## config.mk

```make
export PLATFORM = ihp-sg13g2
export DESIGN_NAME = line_clear_sequencer
export DESIGN_NICKNAME = d
export VERILOG_FILES = /design/src/rtl/line_clear_sequencer.sv
export SDC_FILE = /design/constraint.sdc
export NUM_CORES = 1
export LEC_CHECK = 0
export BUFFER_PORTS_ARGS = -buffer_cell sg13g2_buf_2
export CAP_MARGIN = 10
export CELL_PAD_IN_SITES_DETAIL_PLACEMENT = 0
export CELL_PAD_IN_SITES_GLOBAL_PLACEMENT = 1
export CORE_ASPECT_RATIO = 1.4
export CORE_MARGIN = 20
export CORE_UTILIZATION = 49
export CTS_BUF_LIST = sg13g2_buf_8
export DETAILED_ROUTE_END_ITERATION = 8
export PLACE_DENSITY = 0.94
export SYNTH_ARGS = -nofsm -noshare
export SYNTH_HDL_FRONTEND = slang
export SYNTH_SLANG_ARGS = --single-unit
```

## constraint.sdc

```tcl
create_clock -name clk -period 2.1 [get_ports clk]
set_clock_uncertainty 0.15 [all_clocks]
set_input_delay 0 -clock clk [delete_from_list [all_inputs] [get_ports clk]]
set_output_delay 0 -clock clk [all_outputs]
set_load 0.1 [all_outputs]
```

## src/rtl/line_clear_sequencer.sv

```systemverilog
`default_nettype none
// ============================================================================
// Module   : line_clear_sequencer
// Brief    : Removes full rows from the board-colour RAM (bottom-up scan, shift
//            down, blank top row), yielding the shared RAM port to video reads.
// Revision : 1.0 - initial release
// ============================================================================
module line_clear_sequencer #(
  parameter int COLS = 10,
  parameter int ROWS = 20,
  parameter int AW   = 8,
  parameter int DW   = 24
) (
  input  logic          clk,
  input  logic          rst,
  input  logic          start,
  input  logic          vid_req,
  input  logic [AW-1:0] vid_addr,
  input  logic [DW-1:0] ram_rdata,
  output logic [AW-1:0] ram_addr,
  output logic          ram_we,
  output logic [DW-1:0] ram_wdata,
  output logic          busy,
  output logic          done,
  output logic [1:0]    phase,
  output logic [2:0]    lines_cleared
);

  localparam int RW = (ROWS > 1) ? $clog2(ROWS) : 1;
  localparam int CW = $clog2(COLS + 1);
  localparam logic [RW-1:0] c_last_row = RW'(ROWS - 1);
  localparam logic [CW-1:0] c_last_col = CW'(COLS - 1);
  localparam logic [CW-1:0] c_ncols    = CW'(COLS);

  typedef enum logic [2:0] {
    S_IDLE  = 3'd0,
    S_SCAN  = 3'd1,
    S_SHIFT = 3'd2,
    S_CLEAR = 3'd3,
    S_DONE  = 3'd4
  } state_t;

  state_t         state_q, state_d;
  logic [RW-1:0]  row_q, row_d;
  logic [RW-1:0]  dst_q, dst_d;
  logic [CW-1:0]  col_q, col_d;
  logic           wph_q, wph_d;
  logic           full_q, full_d;
  logic [2:0]     lines_q, lines_d;
  logic           rd_pend_q;
  logic [DW-1:0]  cap_q;
  logic           busy_q, done_q;
  logic [1:0]     phase_q, phase_d;

  logic           w_eng_re, w_eng_we;
  logic [AW-1:0]  w_eng_addr;
  logic [DW-1:0]  w_eng_wdata;
  logic [DW-1:0]  w_cap_data;
  logic           w_full;

  function automatic logic [AW-1:0] cell_addr(input logic [RW-1:0] r,
                                               input logic [CW-1:0] c);
    return AW'(int'(r) * COLS + int'(c));
  endfunction

  // Data read in the previous engine cycle is taken straight off the RAM bus,
  // so a shift write can follow its read on the very next free cycle.
  assign w_cap_data = rd_pend_q ? ram_rdata : cap_q;
  assign w_full     = full_q & (~rd_pend_q | (|ram_rdata));

  always_comb begin
    w_eng_re    = 1'b0;
    w_eng_we    = 1'b0;
    w_eng_addr  = '0;
    w_eng_wdata = '0;
    case (state_q)
      S_SCAN: begin
        if (col_q != c_ncols) begin
          w_eng_re   = 1'b1;
          w_eng_addr = cell_addr(row_q, col_q);
        end
      end
      S_SHIFT: begin
        if (!wph_q) begin
          w_eng_re   = 1'b1;
          w_eng_addr = cell_addr(dst_q - 1'b1, col_q);
        end else begin
          w_eng_we    = 1'b1;
          w_eng_addr  = cell_addr(dst_q, col_q);
          w_eng_wdata = w_cap_data;
        end
      end
      S_CLEAR: begin
        w_eng_we   = 1'b1;
        w_eng_addr = cell_addr('0, col_q);
      end
      default: ;
    endcase
  end

  assign ram_addr  = vid_req ? vid_addr : w_eng_addr;
  assign ram_we    = w_eng_we & ~vid_req;
  assign ram_wdata = w_eng_wdata;

  // Only port-using states stall on video; IDLE/DONE never do, keeping done one cycle.
  always_comb begin
    state_d = state_q;
    row_d   = row_q;
    dst_d   = dst_q;
    col_d   = col_q;
    wph_d   = wph_q;
    lines_d = lines_q;
    full_d  = w_full;
    case (state_q)
      S_IDLE: begin
        if (start) begin
          state_d = S_SCAN;
          row_d   = c_last_row;
          col_d   = '0;
          full_d  = 1'b1;
          lines_d = '0;
        end
      end
      S_SCAN: begin
        if (!vid_req) begin
          if (col_q != c_ncols) begin
            col_d = col_q + 1'b1;
          end else begin
            col_d  = '0;
            full_d = 1'b1;
            if (w_full) begin
              if (row_q == '0) begin
                state_d = S_CLEAR;
              end else begin
                state_d = S_SHIFT;
                dst_d   = row_q;
                wph_d   = 1'b0;
              end
            end else if (row_q == '0) begin
              state_d = S_DONE;
            end else begin
              row_d = row_q - 1'b1;
            end
          end
        end
      end
      S_SHIFT: begin
        if (!vid_req) begin
          wph_d = ~wph_q;
          if (wph_q) begin
            if (col_q == c_last_col) begin
              col_d = '0;
              if (dst_q == RW'(1)) state_d = S_CLEAR;
              else                 dst_d   = dst_q - 1'b1;
            end else begin
              col_d = col_q + 1'b1;
            end
          end
        end
      end
      S_CLEAR: begin
        if (!vid_req) begin
          if (col_q == c_last_col) begin
            col_d   = '0;
            full_d  = 1'b1;
            state_d = S_SCAN;
            lines_d = (lines_q == 3'd7) ? lines_q : lines_q + 3'd1;
          end else begin
            col_d = col_q + 1'b1;
          end
        end
      end
      default: state_d = S_IDLE;
    endcase
  end

  always_comb begin
    phase_d = 2'd0;
    case (state_d)
      S_SCAN:  phase_d = 2'd1;
      S_SHIFT: phase_d = 2'd2;
      S_CLEAR: phase_d = 2'd3;
      default: phase_d = 2'd0;
    endcase
  end

  always_ff @(posedge clk) begin
    if (!rst) begin
      state_q   <= S_IDLE;
      row_q     <= '0;
      dst_q     <= '0;
      col_q     <= '0;
      wph_q     <= 1'b0;
      full_q    <= 1'b1;
      lines_q   <= '0;
      rd_pend_q <= 1'b0;
      cap_q     <= '0;
      busy_q    <= 1'b0;
      done_q    <= 1'b0;
      phase_q   <= 2'd0;
    end else begin
      state_q   <= state_d;
      row_q     <= row_d;
      dst_q     <= dst_d;
      col_q     <= col_d;
      wph_q     <= wph_d;
      full_q    <= full_d;
      lines_q   <= lines_d;
      rd_pend_q <= w_eng_re & ~vid_req;
      cap_q     <= w_cap_data;
      busy_q    <= (state_d == S_SCAN) || (state_d == S_SHIFT) || (state_d == S_CLEAR);
      done_q    <= (state_d == S_DONE);
      phase_q   <= phase_d;
    end
  end

  assign busy          = busy_q;
  assign done          = done_q;
  assign phase         = phase_q;
  assign lines_cleared = lines_q;

endmodule
`default_nettype wire

```

## ihp-sg13g2_excerpts/config.mk

```make
# Some lines of ihp-sg13g2/config.mk
# The design's config.mk overrides what is set with ?=.
export DONT_USE_CELLS += \
sg13g2_lgcp_1 \
sg13g2_sighold \
sg13g2_slgcp_1 \
sg13g2_dfrbp_2
export IO_PLACER_V ?= Metal2
export IO_PLACER_H ?= Metal3
export CORE_MARGIN ?= 17.5
export PLACE_DENSITY ?= 0.65
export MIN_ROUTING_LAYER    ?= Metal2
export MAX_ROUTING_LAYER    ?= Metal5
```

## ihp-sg13g2_excerpts/tech.lef

```lef
# Some lines of ihp-sg13g2/lef/sg13g2_tech.lef
LAYER Metal2
  TYPE ROUTING ;
  DIRECTION VERTICAL ;
  PITCH 0.48 ;
  WIDTH 0.20 ;
END Metal2
LAYER Metal3
  TYPE ROUTING ;
  DIRECTION HORIZONTAL ;
  PITCH 0.42 ;
  WIDTH 0.20 ;
END Metal3
LAYER Metal4
  TYPE ROUTING ;
  DIRECTION VERTICAL ;
  PITCH 0.48 ;
  WIDTH 0.20 ;
END Metal4
LAYER Metal5
  TYPE ROUTING ;
  DIRECTION HORIZONTAL ;
  PITCH 0.42 ;
  WIDTH 0.20 ;
END Metal5
# Some lines of ihp-sg13g2/lef/sg13g2_stdcell.lef
SITE CoreSite
  CLASS CORE ;
  SIZE 0.48 BY 3.78 ;
END CoreSite
```

## ihp-sg13g2_excerpts/setRC.tcl

```tcl
# Some lines of ihp-sg13g2/setRC.tcl
# Resistance in kohm and capacitance in pF, per um of wire. Final timing uses extracted values instead.
set_layer_rc -layer Metal2 -resistance 2.53519E-03 -capacitance 1.69121E-04
set_layer_rc -layer Metal3 -resistance 1.54329E-03 -capacitance 1.82832E-04
set_layer_rc -layer Metal4 -resistance 6.31424E-04 -capacitance 1.66454E-04
set_layer_rc -layer Metal5 -resistance 6.84051E-04 -capacitance 8.57431E-05
set_wire_rc -signal -resistance 2.07259E-03 -capacitance 1.73072E-04
set_wire_rc -clock -resistance 2.48603E-03 -capacitance 1.44812E-04
```

## ihp-sg13g2_excerpts/cells.lib

```liberty
/* Excerpt of the cell library that the flow read, with its values unchanged. Cells: for some kinds
   of gate, the type with the most instances after synthesis (run 1). It also covers part of the
   worst setup path after layout (run 1). Delay tables are given for some arcs of that path. Where
   several tables fit an arc's edges, the slowest sets its delay; tables that set no delay on this
   path are left out. Further tables are examples, with their first few index points only. Other
   cells, attributes and tables are omitted. */
/* ihp-sg13g2/lib/sg13g2_stdcell_typ_1p20V_25C.lib */
library (sg13g2_stdcell_typ_1p20V_25C) {
  delay_model : table_lookup;
  capacitive_load_unit (1,pf);
  leakage_power_unit : "1pW";
  time_unit : "1ns";
  voltage_unit : "1V";
  input_threshold_pct_fall : 50;
  input_threshold_pct_rise : 50;
  nom_temperature : 25;
  nom_voltage : 1.2;
  output_threshold_pct_fall : 50;
  output_threshold_pct_rise : 50;
  slew_lower_threshold_pct_fall : 20;
  slew_lower_threshold_pct_rise : 20;
  slew_upper_threshold_pct_fall : 80;
  slew_upper_threshold_pct_rise : 80;
  operating_conditions (sg13g2_stdcell_typ_1p20V_25C) {
    process : 1;
    temperature : 25;
    voltage : 1.2;
  }
  lu_table_template (TIMING_DELAY_7x7ds1) {
    variable_1 : input_net_transition;
    variable_2 : total_output_net_capacitance;
  }
  power_lut_template (passive_POWER_7x1ds1) {
    variable_1 : input_transition_time;
  }
  cell (sg13g2_a21oi_1) {
    area : 9.072;
    cell_leakage_power : 114.477;
    pin (Y) {
      direction : "output";
      function : "!((A1*A2)+B1)";
    }
    pin (A1) {
      direction : "input";
      capacitance : 0.00301392;
    }
    pin (A2) {
      direction : "input";
      capacitance : 0.00304949;
    }
    pin (B1) {
      direction : "input";
      capacitance : 0.00287829;
    }
  }
  cell (sg13g2_a221oi_1) {
    area : 14.5152;
    pin (Y) {
      direction : "output";
      function : "!((A1*A2)+(B1*B2)+C1)";
      timing () {
        related_pin : "B2";
        timing_sense : negative_unate;
        timing_type : combinational;
        when : "(A1 * !A2 * B1 * !C1)";
        cell_rise (TIMING_DELAY_7x7ds1) {
          index_1 ("0.0186, 0.0966, 0.174, 0.3294, 0.6408, 1.263, 2.5074");
          index_2 ("0.001, 0.0234, 0.039, 0.0648, 0.108, 0.18, 0.3");
          values ( \
            "0.107336, 0.3069, 0.444153, 0.670791, 1.05023, 1.68157, 2.73412", \
            "0.136267, 0.33759, 0.475176, 0.70241, 1.08132, 1.71433, 2.76564", \
            "0.157489, 0.364341, 0.502094, 0.729024, 1.10886, 1.74051, 2.79396", \
            "0.190059, 0.415989, 0.55627, 0.784059, 1.16386, 1.79589, 2.8489", \
            "0.23475, 0.5061, 0.657984, 0.894278, 1.27707, 1.90975, 2.9628", \
            "0.292029, 0.639331, 0.81966, 1.08393, 1.48967, 2.13348, 3.18669", \
            "0.375875, 0.83052, 1.06028, 1.38107, 1.84952, 2.54799, 3.6347" \
          );
        }
      }
    }
    pin (A1) {
      direction : "input";
      capacitance : 0.00296655;
    }
    pin (A2) {
      direction : "input";
      capacitance : 0.00300247;
    }
    pin (B1) {
      direction : "input";
      capacitance : 0.00292453;
    }
    pin (B2) {
      direction : "input";
      capacitance : 0.00302059;
    }
    pin (C1) {
      direction : "input";
      capacitance : 0.0028559;
    }
  }
  cell (sg13g2_and2_1) {
    area : 9.072;
    cell_leakage_power : 137.61;
    pin (X) {
      direction : "output";
      function : "(A*B)";
    }
    pin (A) {
      direction : "input";
      capacitance : 0.00254256;
    }
    pin (B) {
      direction : "input";
      capacitance : 0.00253612;
    }
  }
  cell (sg13g2_buf_2) {
    area : 9.072;
    pin (X) {
      direction : "output";
      function : "A";
      timing () {
        related_pin : "A";
        timing_sense : positive_unate;
        timing_type : combinational;
        cell_rise (TIMING_DELAY_7x7ds1) {
          index_1 ("0.0186, 0.0966, 0.174, 0.3294, 0.6408, 1.263, 2.5074");
          index_2 ("0.001, 0.0468, 0.078, 0.1296, 0.216, 0.36, 0.6");
          values ( \
            "0.0560683, 0.126202, 0.169967, 0.241918, 0.362315, 0.562233, 0.895548", \
            "0.0935084, 0.164723, 0.20844, 0.280341, 0.400506, 0.601202, 0.934418", \
            "0.117733, 0.190429, 0.234213, 0.306203, 0.42641, 0.626761, 0.960431", \
            "0.152792, 0.229717, 0.272788, 0.344359, 0.46425, 0.664215, 0.997503", \
            "0.200937, 0.287749, 0.330368, 0.401223, 0.520785, 0.719891, 1.05289", \
            "0.26609, 0.368462, 0.411913, 0.48229, 0.601108, 0.800279, 1.13212", \
            "0.354724, 0.48041, 0.528316, 0.600564, 0.719995, 0.917843, 1.24889" \
          );
        }
      }
    }
    pin (A) {
      direction : "input";
      capacitance : 0.00261926;
    }
  }
  cell (sg13g2_dfrbpq_1) {
    area : 48.9888;
    cell_leakage_power : 510.516;
    pin (Q) {
      direction : "output";
      function : "IQ";
    }
    pin (CLK) {
      direction : "input";
      capacitance : 0.00276968;
      internal_power () {
        rise_power (passive_POWER_7x1ds1) {
          index_1 ("0.0186, 0.0966");
          values ( \
            "0.0110468, 0.0106605" \
          );
        }
      }
    }
    pin (D) {
      direction : "input";
      capacitance : 0.00141962;
    }
    pin (RESET_B) {
      direction : "input";
      capacitance : 0.00508666;
    }
    ff (IQ,IQN) {
      clear : "RESET_B'";
      clocked_on : "CLK";
      next_state : "D";
    }
  }
  cell (sg13g2_nor2_1) {
    area : 7.2576;
    cell_leakage_power : 82.9235;
    pin (Y) {
      direction : "output";
      function : "!(A+B)";
    }
    pin (A) {
      direction : "input";
      capacitance : 0.00304068;
    }
    pin (B) {
      direction : "input";
      capacitance : 0.00291906;
    }
  }
  cell (sg13g2_o21ai_1) {
    area : 9.072;
    cell_leakage_power : 126.64;
    pin (Y) {
      direction : "output";
      function : "!((A1+A2)*B1)";
    }
    pin (A1) {
      direction : "input";
      capacitance : 0.00337155;
    }
    pin (A2) {
      direction : "input";
      capacitance : 0.0033406;
    }
    pin (B1) {
      direction : "input";
      capacitance : 0.00320963;
    }
  }
  cell (sg13g2_xnor2_1) {
    area : 14.5152;
    pin (Y) {
      direction : "output";
      function : "!(A^B)";
      timing () {
        related_pin : "B";
        timing_sense : non_unate;
        timing_type : combinational;
        cell_fall (TIMING_DELAY_7x7ds1) {
          index_1 ("0.0186, 0.0966, 0.174, 0.3294, 0.6408, 1.263, 2.5074");
          index_2 ("0.001, 0.0234, 0.039, 0.0648, 0.108, 0.18, 0.3");
          values ( \
            "0.0417193, 0.137047, 0.201079, 0.306714, 0.483506, 0.778165, 1.26886", \
            "0.0675306, 0.173567, 0.238452, 0.344595, 0.521668, 0.816716, 1.30723", \
            "0.0833229, 0.204682, 0.272579, 0.380088, 0.557519, 0.852631, 1.3439", \
            "0.103702, 0.256029, 0.332223, 0.44697, 0.62826, 0.924057, 1.41522", \
            "0.127592, 0.335639, 0.429565, 0.561897, 0.759877, 1.06631, 1.56026", \
            "0.154377, 0.452272, 0.576103, 0.743953, 0.978479, 1.3217, 1.84264", \
            "0.190643, 0.607598, 0.784516, 1.01205, 1.31491, 1.73413, 2.3301" \
          );
        }
      }
    }
    pin (A) {
      direction : "input";
      capacitance : 0.00562179;
    }
    pin (B) {
      direction : "input";
      capacitance : 0.00508831;
    }
  }
}
```

# After elaboration in Yosys (flattened, before gate mapping)
# Index checks and enable logic that the tools add are counted.
# op_classes
addsub	7
n_mul	3
eq_ne	24
n_mux	66
bitwise_logic	7
reduce_logical	14
# ops
operator	count
$mux W24	3
$mux W5	13
$mux W3	15
$mux W4	7
$ne A2 B2 Y1 const B	13
$add A8 B4 Y8	3
$mux W8	3
$pmux W8 S3	1
$reduce_or A24 Y1	1
$mul A5 B3 Y7 const B	3
$pmux W5 S2	2
$reduce_and A6 Y1	3
$pmux W4 S4	1
$mux W1	14
$eq A3 B2 Y1 const B	4
$pmux W3 S4	1
$sub A5 B1 Y5 const B	2
$reduce_and A9 Y1	1
$eq A3 B1 Y1 const B	2
$eq A3 B3 Y1 const B	2
$pmux W1 S2	3
$pmux W2 S3	1
$pmux W3 S2	1
$reduce_bool A2 Y1	3
other kinds (14)	19
# totals
ff_bits	51
input_bits	36
out_inout_bits	40
wordCells	133

# Logic depth before layout (Yosys ltp)
# Gate-level depths: netlist (run 1).
# depth
word_depth	10
depth_mapped	10
mapped_depth_nobuf	7

# Least setup slack after synthesis (run 1)
# No wires, ideal clock.
# synth_path
kind	register to output
from	reg dst_q[1]
to	out ram_addr[7]
arrival_time_ns	1.965
t_required_ns	1.950
slack_ns	-0.015
path_stages_with_launch	10
path_buffers	2
cell_sequence	dfrbpq_1 > buf_8 > or2_1 > buf_4 > a22oi_1 > o21ai_1 > or3_1 > a221oi_1 > a21o_1 > nand4_1
# synth_between
elab_chain_cells	6
word_cells_on_any_way	8
cone_classes	3 x add/sub; 2 x mul; 3 x mux
# synth_rtl
item	line_no	source
start, declared	45	logic [RW-1:0] dst_q, dst_d;
start signal, assigned	204	dst_q <= dst_d;
$sub A5 B1 Y5	86	w_eng_addr = cell_addr(dst_q - 1'b1, col_q);
$mul A5 B3 Y7	63	return AW'(int'(r) * COLS + int'(c));
$add A8 B4 Y8	63	
$mux W8 (*)	84	if (!wph_q) begin
$pmux W8 S3 (*)	76	case (state_q)
$mux W8 (*)	101	assign ram_addr = vid_req ? vid_addr : w_eng_addr;
end, declared	20	output logic [AW-1:0] ram_addr,
# Mark *: on every way between the ends. The rest lies on a longest branch, timed or not.

# Worst setup path after layout (run 1)
# layout_path
from	reg dst_q[0]
to	out ram_addr[6]
# Same word-level chain as after synthesis.

# Cells and area after synthesis (run 1), for the excerpt's cell types
# synth_cells_by_type
cell	count	total_area_um2
and2_1	61	553.4
dfrbpq_1	50	2449.4
a21oi_1	42	381.0
o21ai_1	42	381.0
nor2_1	36	261.3
xnor2_1	20	290.3
buf_2	11	99.8
a221oi_1	7	101.6
types not in the excerpt (26)	237	2506.8
total	506	7024.7

# Worst setup path after layout (run 1), arc by arc
# Loads are pin plus wire capacitance. Wire resistance can move a delay away from a plain table lookup.
# layout_path_start
kind	register to output
launch_clk_at_ns	0.1770
# layout_path_arcs
cell	arc	edges	input_wire_delay_ns	in_slew_ns	output_load_pF	arc_delay_ns	out_arrival_ns
dfrbpq_1	CLK to Q	rise to rise	0.0000	0.0349	0.0245	0.2324	0.4094
buf_1	A to X	rise to rise	0.0001	0.1052	0.0334	0.1795	0.5890
or2_2	A to X	rise to rise	0.0004	0.1420	0.0155	0.1480	0.7374
a22oi_1	A2 to Y	rise to fall	0.0002	0.0473	0.0044	0.0744	0.8120
o21ai_1	A2 to Y	fall to rise	0.0000	0.0733	0.0169	0.1939	1.0059
nand2_1	B to Y	rise to fall	0.0001	0.1976	0.0127	0.1431	1.1491
a221oi_1	B2 to Y	fall to rise	0.0000	0.1037	0.0044	0.1691	1.3183
buf_2	A to X	rise to rise	0.0000	0.1264	0.0171	0.1278	1.4462
xnor2_1	B to Y	rise to fall	0.0005	0.0482	0.0063	0.0750	1.5217
o21ai_1	A2 to Y	fall to rise	0.0001	0.0710	0.0052	0.1083	1.6301
buf_4	A to X	rise to rise	0.0000	0.0976	0.1026	0.1953	1.8254
# layout_capture
arrival_time_ns	1.8267
t_required_ns	1.9500
slack_ns	0.1233

==> results of run 1 <==
-- what timing repair did --
item / CTS / global route
hold buffers: 25 / 0
hold endpoints to repair: 26 / 0
resized for setup: 0 / 2
setup endpoints to repair: 0 / 2
setup buffers: 0 / 1
-- area by class of cell --
cell class,count,area (sq um)
inverter,17,94.3
fill,749,5140
timing repair buffer,152,1480
tie,50,363
clock buffer,9,212
multi-input combinational,386,3940
clock inverter,6,32.7
sequential,50,2450
-- kinds of logic after synthesis --
group	Yosys count	synth area share, %
muxes	27	6.97
buffers and inverters	69	8.91
AOI/OAI and AO/OA	114	16.0
xor gates and xnor gates	24	4.96
and+or+nand+nor	221	28.2
DFF	50	34.9
other	1	0.103
-- final timing paths --
kind | start | endpoint | slack [ns] | cells past startpoint
worst max-delay path | dst_q[0]$_SDFFE_PN0P_ | ram_addr[6] | 0.12 | 10
worst min-delay path | ram_rdata[23] | cap_q[23]$_SDFF_PN0_ | 0.01 | 3
worst max register to register | state_q[1]$_SDFF_PN0_ | dst_q[2]$_SDFFE_PN0P_ | 0.45 | 8
worst min register to register | lines_cleared[2]$_SDFFE_PN0P_ | lines_cleared[2]$_SDFFE_PN0P_ | 0.15 | 2
-- sequential cells by signal, indices dropped and copies added, names as in the netlist --
signal,flops
cap_q,24
dst_q,5
row_q,5
col_q,4
lines_cleared,3
phase,2
state_q,2
busy,1
done,1
full_q,1
rd_pend_q,1
wph_q,1
-- layout by cell type, fill, tap and decap left out, types with 4 or more instances in the layout --
cell	count
sg13g2_dfrbpq_1	49
sg13g2_xnor2_1	20
sg13g2_or3_1	4
sg13g2_a21oi_1	42
sg13g2_and2_1	61
sg13g2_inv_1	22
sg13g2_buf_8	9
sg13g2_nor2b_1	9
sg13g2_or2_1	12
sg13g2_nor2_1	36
sg13g2_a21o_1	5
sg13g2_nand4_1	8
sg13g2_nand2b_1	13
sg13g2_buf_1	48
sg13g2_nand3_1	18
sg13g2_nor4_1	9
sg13g2_o21ai_1	42
sg13g2_buf_2	77
sg13g2_dlygate4sd3_1	25
sg13g2_a22oi_1	18
sg13g2_mux2_1	27
sg13g2_nand2_1	29
sg13g2_tiehi	50
sg13g2_a221oi_1	7
sg13g2_nor3_1	12
sg13g2_xor2_1	4
-- report_power, final --
group          internal (mW)  total [mW]  switching (mW)
sequential              1.32        1.33          0.0143
clock                  0.324       0.572           0.248
combinational          0.135       0.337           0.202
-- metrics by stage --
| stage | instance area [sq um] | setup TNS [ns] |
|---|---|---|
| finish | 8580 | 0 |
| global route | 8580 | -0.00153 |
| CTS | 8560 | 0 |
| detailed placement | 7910 | 0 |
| global placement | 7910 | 0 |
| floorplan | 7380 | 0 |
-- metal layers --
layer	routed length [microns]	GRT usage, %	up-vias
Metal1	-	-	2040
Metal2	8540	23.3	1822
Metal5	25	0	-
Metal3	6120	11.1	216
Metal4	1260	0.880	6
-- tightest hold or removal path: stages --
cell and delay [ns]:
sg13g2_buf_2 0.06, sg13g2_mux2_1 0.15, sg13g2_and2_1 0.09
==> results_tabular.tex, run 1 <==
\begin{tabular}{lr}
\hline
Metric & Value \\
\hline
\multicolumn{2}{l}{\textbf{Power}} \\
Power density over the cells & 261 mW/mm\^{}2 \\
Static power due to leakage & 365 nW \\
Power Total & 2.24 mW \\
VDD IR max & $\sim$5.3 mV \\
\multicolumn{2}{l}{\textbf{Cells and area}} \\
Post-layout nets & 702 \\
Ratio of cells with drive above 1 in the final layout & between 10\% and 20\% \\
Share of the core filled with cells & about 63\% \\
Area growth, synth to finish & 22.1\% \\
Antenna Diode Count & 0 \\
Post-Layout Cell Count & 670 \\
\multicolumn{2}{l}{\textbf{STA}} \\
Worst slack on hold paths & around 0.011 ns \\
Pins over their fanout limit & 0 \\
Count of pins over their slew limit & 0 \\
Headroom to the max-slew limit & 86.4\% \\
Fin crit share & 94.1\% \\
Transition at the pin with the smallest max-transition slack & 0.342 ns \\
Setup WS post-layout & between 0.1 and 0.15 ns \\
Final count of hold timing violations & 0 \\
Clock period minus worst slack & 1.98 ns \\
Final setup vio count & 0 \\
Achievable frequency & 506 MHz \\
\multicolumn{2}{l}{\textbf{Critical path}} \\
Maximum fanout along the worst path & 8 \\
Critical path start-end classification & reg2out \\
Crit-path max cell delay & 0.23 ns \\
Chain of cells forming the critical path & buf\_1 > or2\_2 > a22oi\_1 > o21ai\_1 > nand2\_1 > a221oi\_1 > buf\_2 > xnor2\_1 > o21ai\_1 > buf\_4 \\
Cell family contributing the most delay on the critical path & compound AO/OA/AOI/OAI gates \\
Critical-path cell with the highest stage delay & sg13g2\_dfrbpq\_1 \\
Buffer and inverter count on the worst path & 3 \\
Cell repeated most along the worst path & sg13g2\_o21ai\_1 \\
Critical path arrival & about 1.8 ns \\
Startpoint type of the worst setup path & flip-flop \\
Data required time of the critical path & around 2.0 ns \\
Kind of capture point of the worst setup path & output pin \\
\multicolumn{2}{l}{\textbf{Logic synthesis}} \\
Flop and latch count out of synthesis & 50 \\
Most area-consuming cells after synthesis & sg13g2\_dfrbpq\_1 35\%, sg13g2\_and2\_1 7.9\%, sg13g2\_mux2\_1 7.0\% \\
Post-Syn Area per Cell & 13.9 sq um \\
Synth Cell Area & 0.00703 sq mm \\
Most instantiated cells after synthesis & 61 x sg13g2\_and2\_1, 50 x sg13g2\_dfrbpq\_1, 42 x sg13g2\_a21oi\_1, 42 x sg13g2\_o21ai\_1, 36 x sg13g2\_nor2\_1 \\
Count of distinct cell types in the synthesized netlist & 34 \\
Post-synthesis sequential area ratio & 34.9\% \\
Most frequent cell after synthesis & sg13g2\_and2\_1 \\
Share of the synthesized area in the top cell type & 34.9\% \\
Prevailing post-synth register cell & sg13g2\_dfrbpq\_1 \\
Number of warnings printed during yosys synthesis & 1 \\
Number of standard cells after synthesis & 506 \\
Post-synth top area cell & sg13g2\_dfrbpq\_1 \\
\multicolumn{2}{l}{\textbf{Clocking}} \\
Number of buffers added by the clock tree synthesis step & 9 \\
Reg clk slew, reported paths & $\sim$0.03 ns \\
Clock sink count & 50 \\
Worst-Skew Late Latency & between 0.15 and 0.2 ns \\
Root buf cell & sg13g2\_buf\_8 \\
H-tree depth reported by CTS & 3 \\
Number of buffers on the longest clock path & 2 \\
CTS tree & built \\
\multicolumn{2}{l}{\textbf{Routing}} \\
Count of vias placed by the detailed router & 4,084 \\
WL final & 16,000 microns \\
Drc violations & 0 \\
Per-cell via count in the routed design & 6.10 \\
Avg WL per Cell & approximately 24 microns \\
Antenna Violating Nets Remaining & 0 \\
Number of DRC markers in iteration 0 & 340 \\
DR pass1 iterations & 5 \\
\multicolumn{2}{l}{\textbf{Placed design}} \\
DPL Wire Length & 12,400 microns \\
Setup slack at placement & approximately 0.27 ns \\
Total of buffers placed on input and output ports & 75 \\
Cell count after placement & approximately 630 \\
RD Place Congestion & 0.502 \\
\multicolumn{2}{l}{\textbf{Die}} \\
Starting density of the core & 51.2\% \\
Chip Width & 141 microns \\
Count of boundary I/O pins & between 70 and 80 \\
Vertical die dimension & 182 microns \\
Site Rows & 36 \\
Die outline area & between 0.02 and 0.03 sq mm \\
Number of tap instances & 0 \\
Core area & 0.0137 sq mm \\
\multicolumn{2}{l}{\textbf{GRT}} \\
Initial antenna violation count & 0 \\
Via count of the first global-routing pass & about 3,800 \\
Largest net degree at the start of global routing & 9 \\
First-pass GRT wire length & roughly 25,000 microns \\
Overall Global Routing Usage & about 8.4\% \\
Global route total overflow & 0 \\
\multicolumn{2}{l}{\textbf{Outcome}} \\
Run status & complete, no violations \\
\multicolumn{2}{l}{\textbf{Worst hold path}} \\
Worst Hold Class & in2reg \\
\multicolumn{2}{l}{\textbf{Run}} \\
Count of maximum capacitance violations & 0 \\
\hline
\end{tabular}
Note: power is estimated with default switching activity, not from simulation.
==> run 2: changes to the inputs <==
--- a/config.mk
+++ b/config.mk
@@ -14,7 +14,7 @@
 export CORE_UTILIZATION = 49
 export CTS_BUF_LIST = sg13g2_buf_8
 export DETAILED_ROUTE_END_ITERATION = 8
-export PLACE_DENSITY = 0.94
+export PLACE_DENSITY = 0.93
 export SYNTH_ARGS = -nofsm -noshare
 export SYNTH_HDL_FRONTEND = slang
 export SYNTH_SLANG_ARGS = --single-unit
==> run 2 against run 1 <==
Compared with the run above:
- first-iteration DRC count shrank 34%
- cell area grew 0.25%
- worst setup slack gained 0.013 ns
- flip-flop and latch count is the same
- count of clock-buffer cells in the layout did not move
- die area stayed put
- sequential power about the same
- largest power group unchanged
==> results_tabular.tex, run 2 (synthesized netlist as in run 1, its figures left out) <==
\begin{tabular}{lr}
\hline
Metric & Value \\
\hline
\multicolumn{2}{l}{\textbf{GRT}} \\
First-pass GRT wire length & 23,700 microns (-3.9\%) \\
Metal4 Resource Use GR & 0.269\% (-0.61 points) \\
Overall Global Routing Usage & 8.11\% (-0.32 points) \\
Metal3 Usage GRT & 10.7\% (-0.36 points) \\
Global route total overflow & 0 (unchanged) \\
Via count of the first global-routing pass & 3,672 (-2.1\%) \\
Metal2 usage & 23.0\% (-0.40 points) \\
Largest net degree at the start of global routing & 9 (unchanged) \\
Most used routing layer & Metal2 \\
Initial antenna violation count & 0 (unchanged) \\
\multicolumn{2}{l}{\textbf{Die}} \\
Number of tap instances & 0 (unchanged) \\
Site Rows & 36 (unchanged) \\
Count of boundary I/O pins & 76 (unchanged) \\
Chip Width & 141 microns (unchanged) \\
Vertical die dimension & 182 microns (unchanged) \\
Core area & 0.0137 sq mm (unchanged) \\
Die outline area & 0.0257 sq mm (unchanged) \\
Starting density of the core & 51.2\% (unchanged) \\
\multicolumn{2}{l}{\textbf{Power}} \\
Fraction of power spent switching nets & 20.5\% (-0.22 points) \\
Internal portion of total power & 1.78 mW (about the same) \\
Flop pwr share & 59.6\% (about the same) \\
VDD IR max & 3.51 mV (-34\%) \\
Share of total power in combinational logic & 15.0\% (about the same) \\
Power density over the cells & 260 mW/mm\^{}2 (-0.51\%) \\
Net Switching & 0.458 mW (-1.3\%) \\
Static power due to leakage & 364 nW (-0.27\%) \\
Clock share of power & 25.4\% (about the same) \\
\multicolumn{2}{l}{\textbf{Critical path}} \\
Worst setup slack for register-to-register paths & 0.42 ns (-0.03 ns) \\
Critical path arrival & 1.81 ns (-0.02 ns) \\
Critical path start-end classification & reg2out \\
Worst reg2reg startpoint & rd\_pend\_q\$\_SDFF\_PN0\_ \\
Kind of capture point of the worst setup path & output pin \\
Data required time of the critical path & 1.95 ns (about the same) \\
Crit Reg-Reg Endpoint & row\_q[2]\$\_SDFFE\_PN0P\_ \\
Startpoint type of the worst setup path & flip-flop \\
Maximum fanout along the worst path & 8 (unchanged) \\
Count of cells along the worst register-to-register path & 7 (-1) \\
\multicolumn{2}{l}{\textbf{Cells and area}} \\
Flip-flop count of the largest register, all copies and words added & 24 (unchanged) \\
Registers with the highest flip-flop counts & cap\_q (24), dst\_q (5), row\_q (5) \\
Post-layout nets & 706 (+0.57\%) \\
Most common cell after layout, fill and taps aside & sg13g2\_buf\_2 \\
Ratio of cells with drive above 1 in the final layout & 13.6\% (-0.23 points) \\
Commonest cells after routing, fill and taps aside & 77 x sg13g2\_buf\_2, 61 x sg13g2\_and2\_1, 53 x sg13g2\_buf\_1, 50 x sg13g2\_tiehi, 49 x sg13g2\_dfrbpq\_1 \\
Area growth, synth to finish & 22.4\% \\
Antenna Diode Count & 0 (unchanged) \\
Fin area & 0.00860 sq mm (+0.25\%) \\
Register with the most flip-flops & cap\_q \\
Count of fill cells added during filler insertion & 743 (-0.80\%) \\
Post-Layout Cell Count & 674 (+0.60\%) \\
\multicolumn{2}{l}{\textbf{STA}} \\
Final-layout setup total negative slack & 0 ns (unchanged) \\
Worst slack on hold paths & 0.00527 ns (-0.00620 ns) \\
Setup repair after global routing missed its margin & false \\
Fin crit share & 93.5\% (-0.60 points) \\
Final setup vio count & 0 (unchanged) \\
Final count of hold timing violations & 0 (unchanged) \\
Pins over their fanout limit & 0 (unchanged) \\
Headroom to the max-slew limit & 85.4\% (-0.98 points) \\
Clock period minus worst slack & 1.96 ns (-0.0126 ns) \\
Transition at the pin with the smallest max-transition slack & 0.366 ns (+0.0247 ns) \\
Count of pins over their slew limit & 0 (unchanged) \\
Achievable frequency & 509 MHz (+0.64\%) \\
\multicolumn{2}{l}{\textbf{Placed design}} \\
RD Place Congestion & 0.510 (+1.7\%) \\
Cell count after placement & 632 (+0.48\%) \\
Area of placed instances & 0.00793 sq mm (+0.25\%) \\
Total of buffers placed on input and output ports & 75 (unchanged) \\
DPL Wire Length & 12,200 microns (-1.7\%) \\
\multicolumn{2}{l}{\textbf{Routing}} \\
Drc violations & 0 (unchanged) \\
WL final & 15,500 microns (-2.8\%) \\
Antenna Violating Nets Remaining & 0 (unchanged) \\
Per-cell via count in the routed design & 5.92 (-2.9\%) \\
Number of DRC markers in iteration 0 & 225 (-34\%) \\
Count of vias placed by the detailed router & 3,991 (-2.3\%) \\
Avg WL per Cell & 23.0 microns (-3.4\%) \\
DR pass1 iterations & 4 (-1) \\
\multicolumn{2}{l}{\textbf{Worst hold path}} \\
Worst Hold Class & in2reg \\
Hold Crit Start & vid\_req \\
Capture endpoint of the worst hold path & done\$\_SDFF\_PN0\_ \\
Min-Delay Path Depth & 4 (+1) \\
\multicolumn{2}{l}{\textbf{Clocking}} \\
Worst-Skew Late Latency & 0.18 ns (about the same) \\
Reg clk slew, reported paths & 0.03 ns (about the same) \\
CTS tree & built \\
Number of buffers on the longest clock path & 2 (unchanged) \\
H-tree depth reported by CTS & 3 (unchanged) \\
Root buf cell & sg13g2\_buf\_8 \\
Clock sink count & 50 (unchanged) \\
Number of buffers added by the clock tree synthesis step & 9 (unchanged) \\
\multicolumn{2}{l}{\textbf{Outcome}} \\
Run status & complete, no violations \\
\multicolumn{2}{l}{\textbf{Run}} \\
Count of maximum capacitance violations & 0 (unchanged) \\
\hline
\end{tabular}
[run 2: what timing repair did]
action,4_1_cts,5_1_grt
setup buffers,0,2
resized for setup,0,1
hold buffers,25,0
setup endpoints to repair,0,2
endpoints found under the hold margin,24,0
[run 2: final cells by class]
cell class / instances / area [sq um] / area share, %
multi-input cells: 386 / 3940 / 45.8
flip-flops and latches: 50 / 2450 / 28.5
repair buffers: 156 / 1510 / 17.5
tie cells: 50 / 363 / 4.22
clock buffers: 9 / 212 / 2.47
inverters: 17 / 94.3 / 1.10
clock inverters: 6 / 32.7 / 0.380
[run 2: worst max-delay path by stage]
stage	from	endpoint	slack, ns	cells past startpoint
CTS	wph_q$_SDFFE_PN0P_	ram_addr[7]	0.13	9
global placement	dst_q[0]$_SDFFE_PN0P_	ram_addr[7]	0.38	9
floorplan	dst_q[1]$_SDFFE_PN0P_	ram_addr[7]	0.006	9
detailed placement	wph_q$_SDFFE_PN0P_	ram_addr[7]	0.34	9
global route	dst_q[0]$_SDFFE_PN0P_	ram_addr[7]	0.005	9
finish	dst_q[0]$_SDFFE_PN0P_	ram_addr[7]	0.14	9
[run 2: metal layers]
layer,part of all wire (%),wire length (microns),vias to the layer above
Metal1,-,-,2045
Metal2,55,8490,1788
Metal3,39,6030,158
Metal4,6.3,979,0
Metal5,0,0,-
[run 2: power groups by stage]
stage                     Sequential (mW)  Clock (mW)  Combinational (mW)
after floorplan                      1.35           0               0.228
final                                1.33       0.568               0.337
after global placement               1.34           0               0.297
after global routing                 1.33       0.620               0.366
after CTS                            1.33       0.579               0.331
after detailed placement             1.34           0               0.302
[run 2: metrics by stage]
stage | total power, mW | util, % | setup slack [ns]
3_3_place_gp | 1.64 | 57.8 | 0.376
6_report | 2.24 | 62.7 | 0.136
4_1_cts | 2.24 | 62.6 | 0.130
5_1_grt | 2.32 | 62.7 | 0.00467
2_1_floorplan | 1.57 | - | 0.00597
3_5_place_dp | 1.65 | 57.8 | 0.335
[run 2: critical path: stages (launching register included)]
cell and delay, ns:
sg13g2_dfrbpq_1 0.23, sg13g2_buf_1 0.19, sg13g2_nor2_1 0.09, sg13g2_mux2_1 0.13
sg13g2_a221oi_1 0.18, sg13g2_xnor2_1 0.16, sg13g2_a221oi_1 0.19, sg13g2_a21o_1 0.16
sg13g2_nand4_1 0.09, sg13g2_buf_2 0.22
==> run 3: changes to the inputs <==
--- a/config.mk
+++ b/config.mk
@@ -9,7 +9,7 @@
 export CAP_MARGIN = 10
 export CELL_PAD_IN_SITES_DETAIL_PLACEMENT = 0
 export CELL_PAD_IN_SITES_GLOBAL_PLACEMENT = 1
-export CORE_ASPECT_RATIO = 1.4
+export CORE_ASPECT_RATIO = 0.75
 export CORE_MARGIN = 20
 export CORE_UTILIZATION = 49
 export CTS_BUF_LIST = sg13g2_buf_8
==> run 3 against run 2 <==
Compared with the run above:
- non-clock buffer count shrank 1
- flip-flop and latch count is the same
- die area shrank 0.15%
- sequential power is essentially flat
- cell area is essentially flat
- largest power group unchanged
==> results_tabular.tex, run 3 (synthesized netlist as in run 1, its figures left out) <==
\begin{tabular}{lr}
\hline
Metric & Value \\
\hline
\multicolumn{2}{l}{\textbf{Worst hold path}} \\
Worst Hold Class & in2reg \\
\multicolumn{2}{l}{\textbf{STA}} \\
Fin crit share & 94.8\% (+1.3 points) \\
Headroom to the max-slew limit & 84.5\% (-0.93 points) \\
Achievable frequency & 502 MHz (-1.4\%) \\
Setup repair after global routing missed its margin & true \\
Pins over their fanout limit & 0 (unchanged) \\
Final count of hold timing violations & 0 (unchanged) \\
Worst slack on hold paths & 0.0607 ns (+0.0555 ns) \\
Clock period minus worst slack & 1.99 ns (+0.0277 ns) \\
Count of pins over their slew limit & 0 (unchanged) \\
Transition at the pin with the smallest max-transition slack & 0.389 ns (+0.0233 ns) \\
Setup WS post-layout & 0.108 ns (-0.0277 ns) \\
Final setup vio count & 0 (unchanged) \\
\multicolumn{2}{l}{\textbf{GRT}} \\
Initial antenna violation count & 0 (unchanged) \\
Largest net degree at the start of global routing & 9 (unchanged) \\
Global route total overflow & 0 (unchanged) \\
Overall Global Routing Usage & 8.26\% (+0.15 points) \\
First-pass GRT wire length & 24,600 microns (+4.0\%) \\
Via count of the first global-routing pass & 4,001 (+9.0\%) \\
\multicolumn{2}{l}{\textbf{Critical path}} \\
Startpoint type of the worst setup path & flip-flop \\
Maximum fanout along the worst path & 7 (-1) \\
Critical path start-end classification & reg2out \\
Critical-path cell with the highest stage delay & sg13g2\_dfrbpq\_1 \\
Chain of cells forming the critical path & buf\_1 > or2\_2 > a22oi\_1 > o21ai\_1 > nand2\_1 > a221oi\_1 > buf\_2 > a21o\_1 > nand4\_1 > buf\_2 \\
Critical path arrival & 1.84 ns (+0.03 ns) \\
Crit-path max cell delay & 0.24 ns (about the same) \\
Cell repeated most along the worst path & sg13g2\_buf\_2 \\
Kind of capture point of the worst setup path & output pin \\
Data required time of the critical path & 1.95 ns (about the same) \\
\multicolumn{2}{l}{\textbf{Die}} \\
Chip Width & 178 microns (+26\%) \\
Starting density of the core & 51.9\% (+0.67 points) \\
Site Rows & 26 (-28\%) \\
Count of boundary I/O pins & 76 (unchanged) \\
Vertical die dimension & 144 microns (-21\%) \\
Number of tap instances & 0 (unchanged) \\
Die outline area & 0.0256 sq mm (-0.15\%) \\
Core area & 0.0135 sq mm (-1.3\%) \\
\multicolumn{2}{l}{\textbf{Clocking}} \\
H-tree depth reported by CTS & 3 (unchanged) \\
CTS tree & built \\
Worst-Skew Late Latency & 0.17 ns (about the same) \\
Clock sink count & 50 (unchanged) \\
Number of buffers on the longest clock path & 2 (unchanged) \\
Reg clk slew, reported paths & 0.03 ns (about the same) \\
Root buf cell & sg13g2\_buf\_8 \\
Number of buffers added by the clock tree synthesis step & 9 (unchanged) \\
\multicolumn{2}{l}{\textbf{Routing}} \\
WL final & 16,100 microns (+4.0\%) \\
Metal4 wire len & 621 microns (-37\%) \\
Antenna Violating Nets Remaining & 0 (unchanged) \\
Per-cell via count in the routed design & 5.92 (about the same) \\
Drc violations & 0 (unchanged) \\
Metal2 Wirelength & 8810 microns (+3.8\%) \\
Avg WL per Cell & 23.9 microns (+4.0\%) \\
Routed length on Metal3 & 6680 microns (+11\%) \\
Number of DRC markers in iteration 0 & 217 (-3.6\%) \\
Count of vias placed by the detailed router & 3,989 (-0.050\%) \\
DR pass1 iterations & 4 (unchanged) \\
\multicolumn{2}{l}{\textbf{Cells and area}} \\
Count of fill cells added during filler insertion & 724 (-2.6\%) \\
Post-layout nets & 705 (-0.14\%) \\
Register Area & 0.00245 sq mm (unchanged) \\
Area growth, synth to finish & 22.5\% (about the same) \\
Antenna Diode Count & 0 (unchanged) \\
Area of the multi-input gates & 0.00394 sq mm (unchanged) \\
Commonest cells after routing, fill and taps aside & 76 x sg13g2\_buf\_2, 61 x sg13g2\_and2\_1, 52 x sg13g2\_buf\_1, 50 x sg13g2\_tiehi, 49 x sg13g2\_dfrbpq\_1 \\
Flip-flop count of the largest register, all copies and words added & 24 (unchanged) \\
Registers with the highest flip-flop counts & cap\_q (24), dst\_q (5), row\_q (5) \\
Ratio of cells with drive above 1 in the final layout & 13.5\% (-0.15 points) \\
Most common cell after layout, fill and taps aside & sg13g2\_buf\_2 \\
Register with the most flip-flops & cap\_q \\
\multicolumn{2}{l}{\textbf{Placed design}} \\
DPL Wire Length & 12,600 microns (+3.2\%) \\
RD Place Congestion & 0.480 (-5.9\%) \\
Setup slack at placement & 0.288 ns (-0.0475 ns) \\
Total of buffers placed on input and output ports & 75 (unchanged) \\
\multicolumn{2}{l}{\textbf{Run}} \\
Count of maximum capacitance violations & 0 (unchanged) \\
\multicolumn{2}{l}{\textbf{Power}} \\
VDD IR max & 4.42 mV (+26\%) \\
Static power due to leakage & 352 nW (-3.2\%) \\
Power density over the cells & 262 mW/mm\^{}2 (+0.59\%) \\
Power Total & 2.25 mW (+0.65\%) \\
\multicolumn{2}{l}{\textbf{Outcome}} \\
Run status & complete, no violations \\
\hline
\end{tabular}
-- run 3: changes by cell type in the layout (fill, tap and decap cells not counted), sizes merged --
| cell | delta |
|---|---|
| inv | +1 |
| buf | -2 |
| dlygate4sd3 | +1 |
-- run 3: final timing paths --
path | from | to | slack, ns | cells after the start
worst min-delay path | start | row_q[4]$_SDFFE_PN0P_ | 0.06 | 4
worst min register to register | lines_cleared[2]$_SDFFE_PN0P_ | lines_cleared[2]$_SDFFE_PN0P_ | 0.17 | 2
worst max-delay path | dst_q[0]$_SDFFE_PN0P_ | ram_addr[7] | 0.11 | 10
worst max register to register | rd_pend_q$_SDFF_PN0_ | row_q[1]$_SDFFE_PN0P_ | 0.37 | 7
-- run 3: metrics by stage --
step | util (%) | area, sq um | setup TNS [ns] | instances
after global placement | 58.4 | 7910 | 0 | 630
final | 63.6 | 8610 | 0 | 674
after CTS | 63.4 | 8580 | 0 | 672
after floorplan | - | 7380 | 0 | 555
after detailed placement | 58.4 | 7910 | 0 | 630
after global routing | 63.6 | 8610 | -0.0756 | 674
-- run 3: repair_timing --
item                                    in CTS  in global routing
hold buffers                                26                  0
hold endpoints to repair                    30                  0
setup buffers                                0                  2
resized for setup                            0                  1
endpoints found under the setup margin       0                  3
-- run 3: critical path: cells and delay by family (launching register included) --
kind | cells | cell delay (ns)
buf+inv | 3 | 0.51
simple gates | 3 | 0.36
compound gates | 4 | 0.54
flops | 1 | 0.24
-- run 3: metal layers --
layer	vias up	share of wire [%]	GRT usage, %
Metal1	2048	-	-
Metal3	127	41	12.7
Metal2	1814	55	21.3
Metal5	-	0	0
Metal4	0	3.9	0.146
-- run 3: area by class of cell --
| cell class | count | share of cell area (%) |
|---|---|---|
| multi-input combinational | 386 | 45.8 |
| clock inverter | 7 | 0.443 |
| tie | 50 | 4.22 |
| sequential | 50 | 28.5 |
| inverter | 17 | 1.10 |
| timing repair buffer | 155 | 17.5 |
| clock buffer | 9 | 2.47 |
-- run 3: report_power, final --
group	internal, mW	switching (mW)	total (mW)
Clock	0.326	0.247	0.573
Combinational	0.136	0.210	0.347
Sequential	1.32	0.0122	1.33
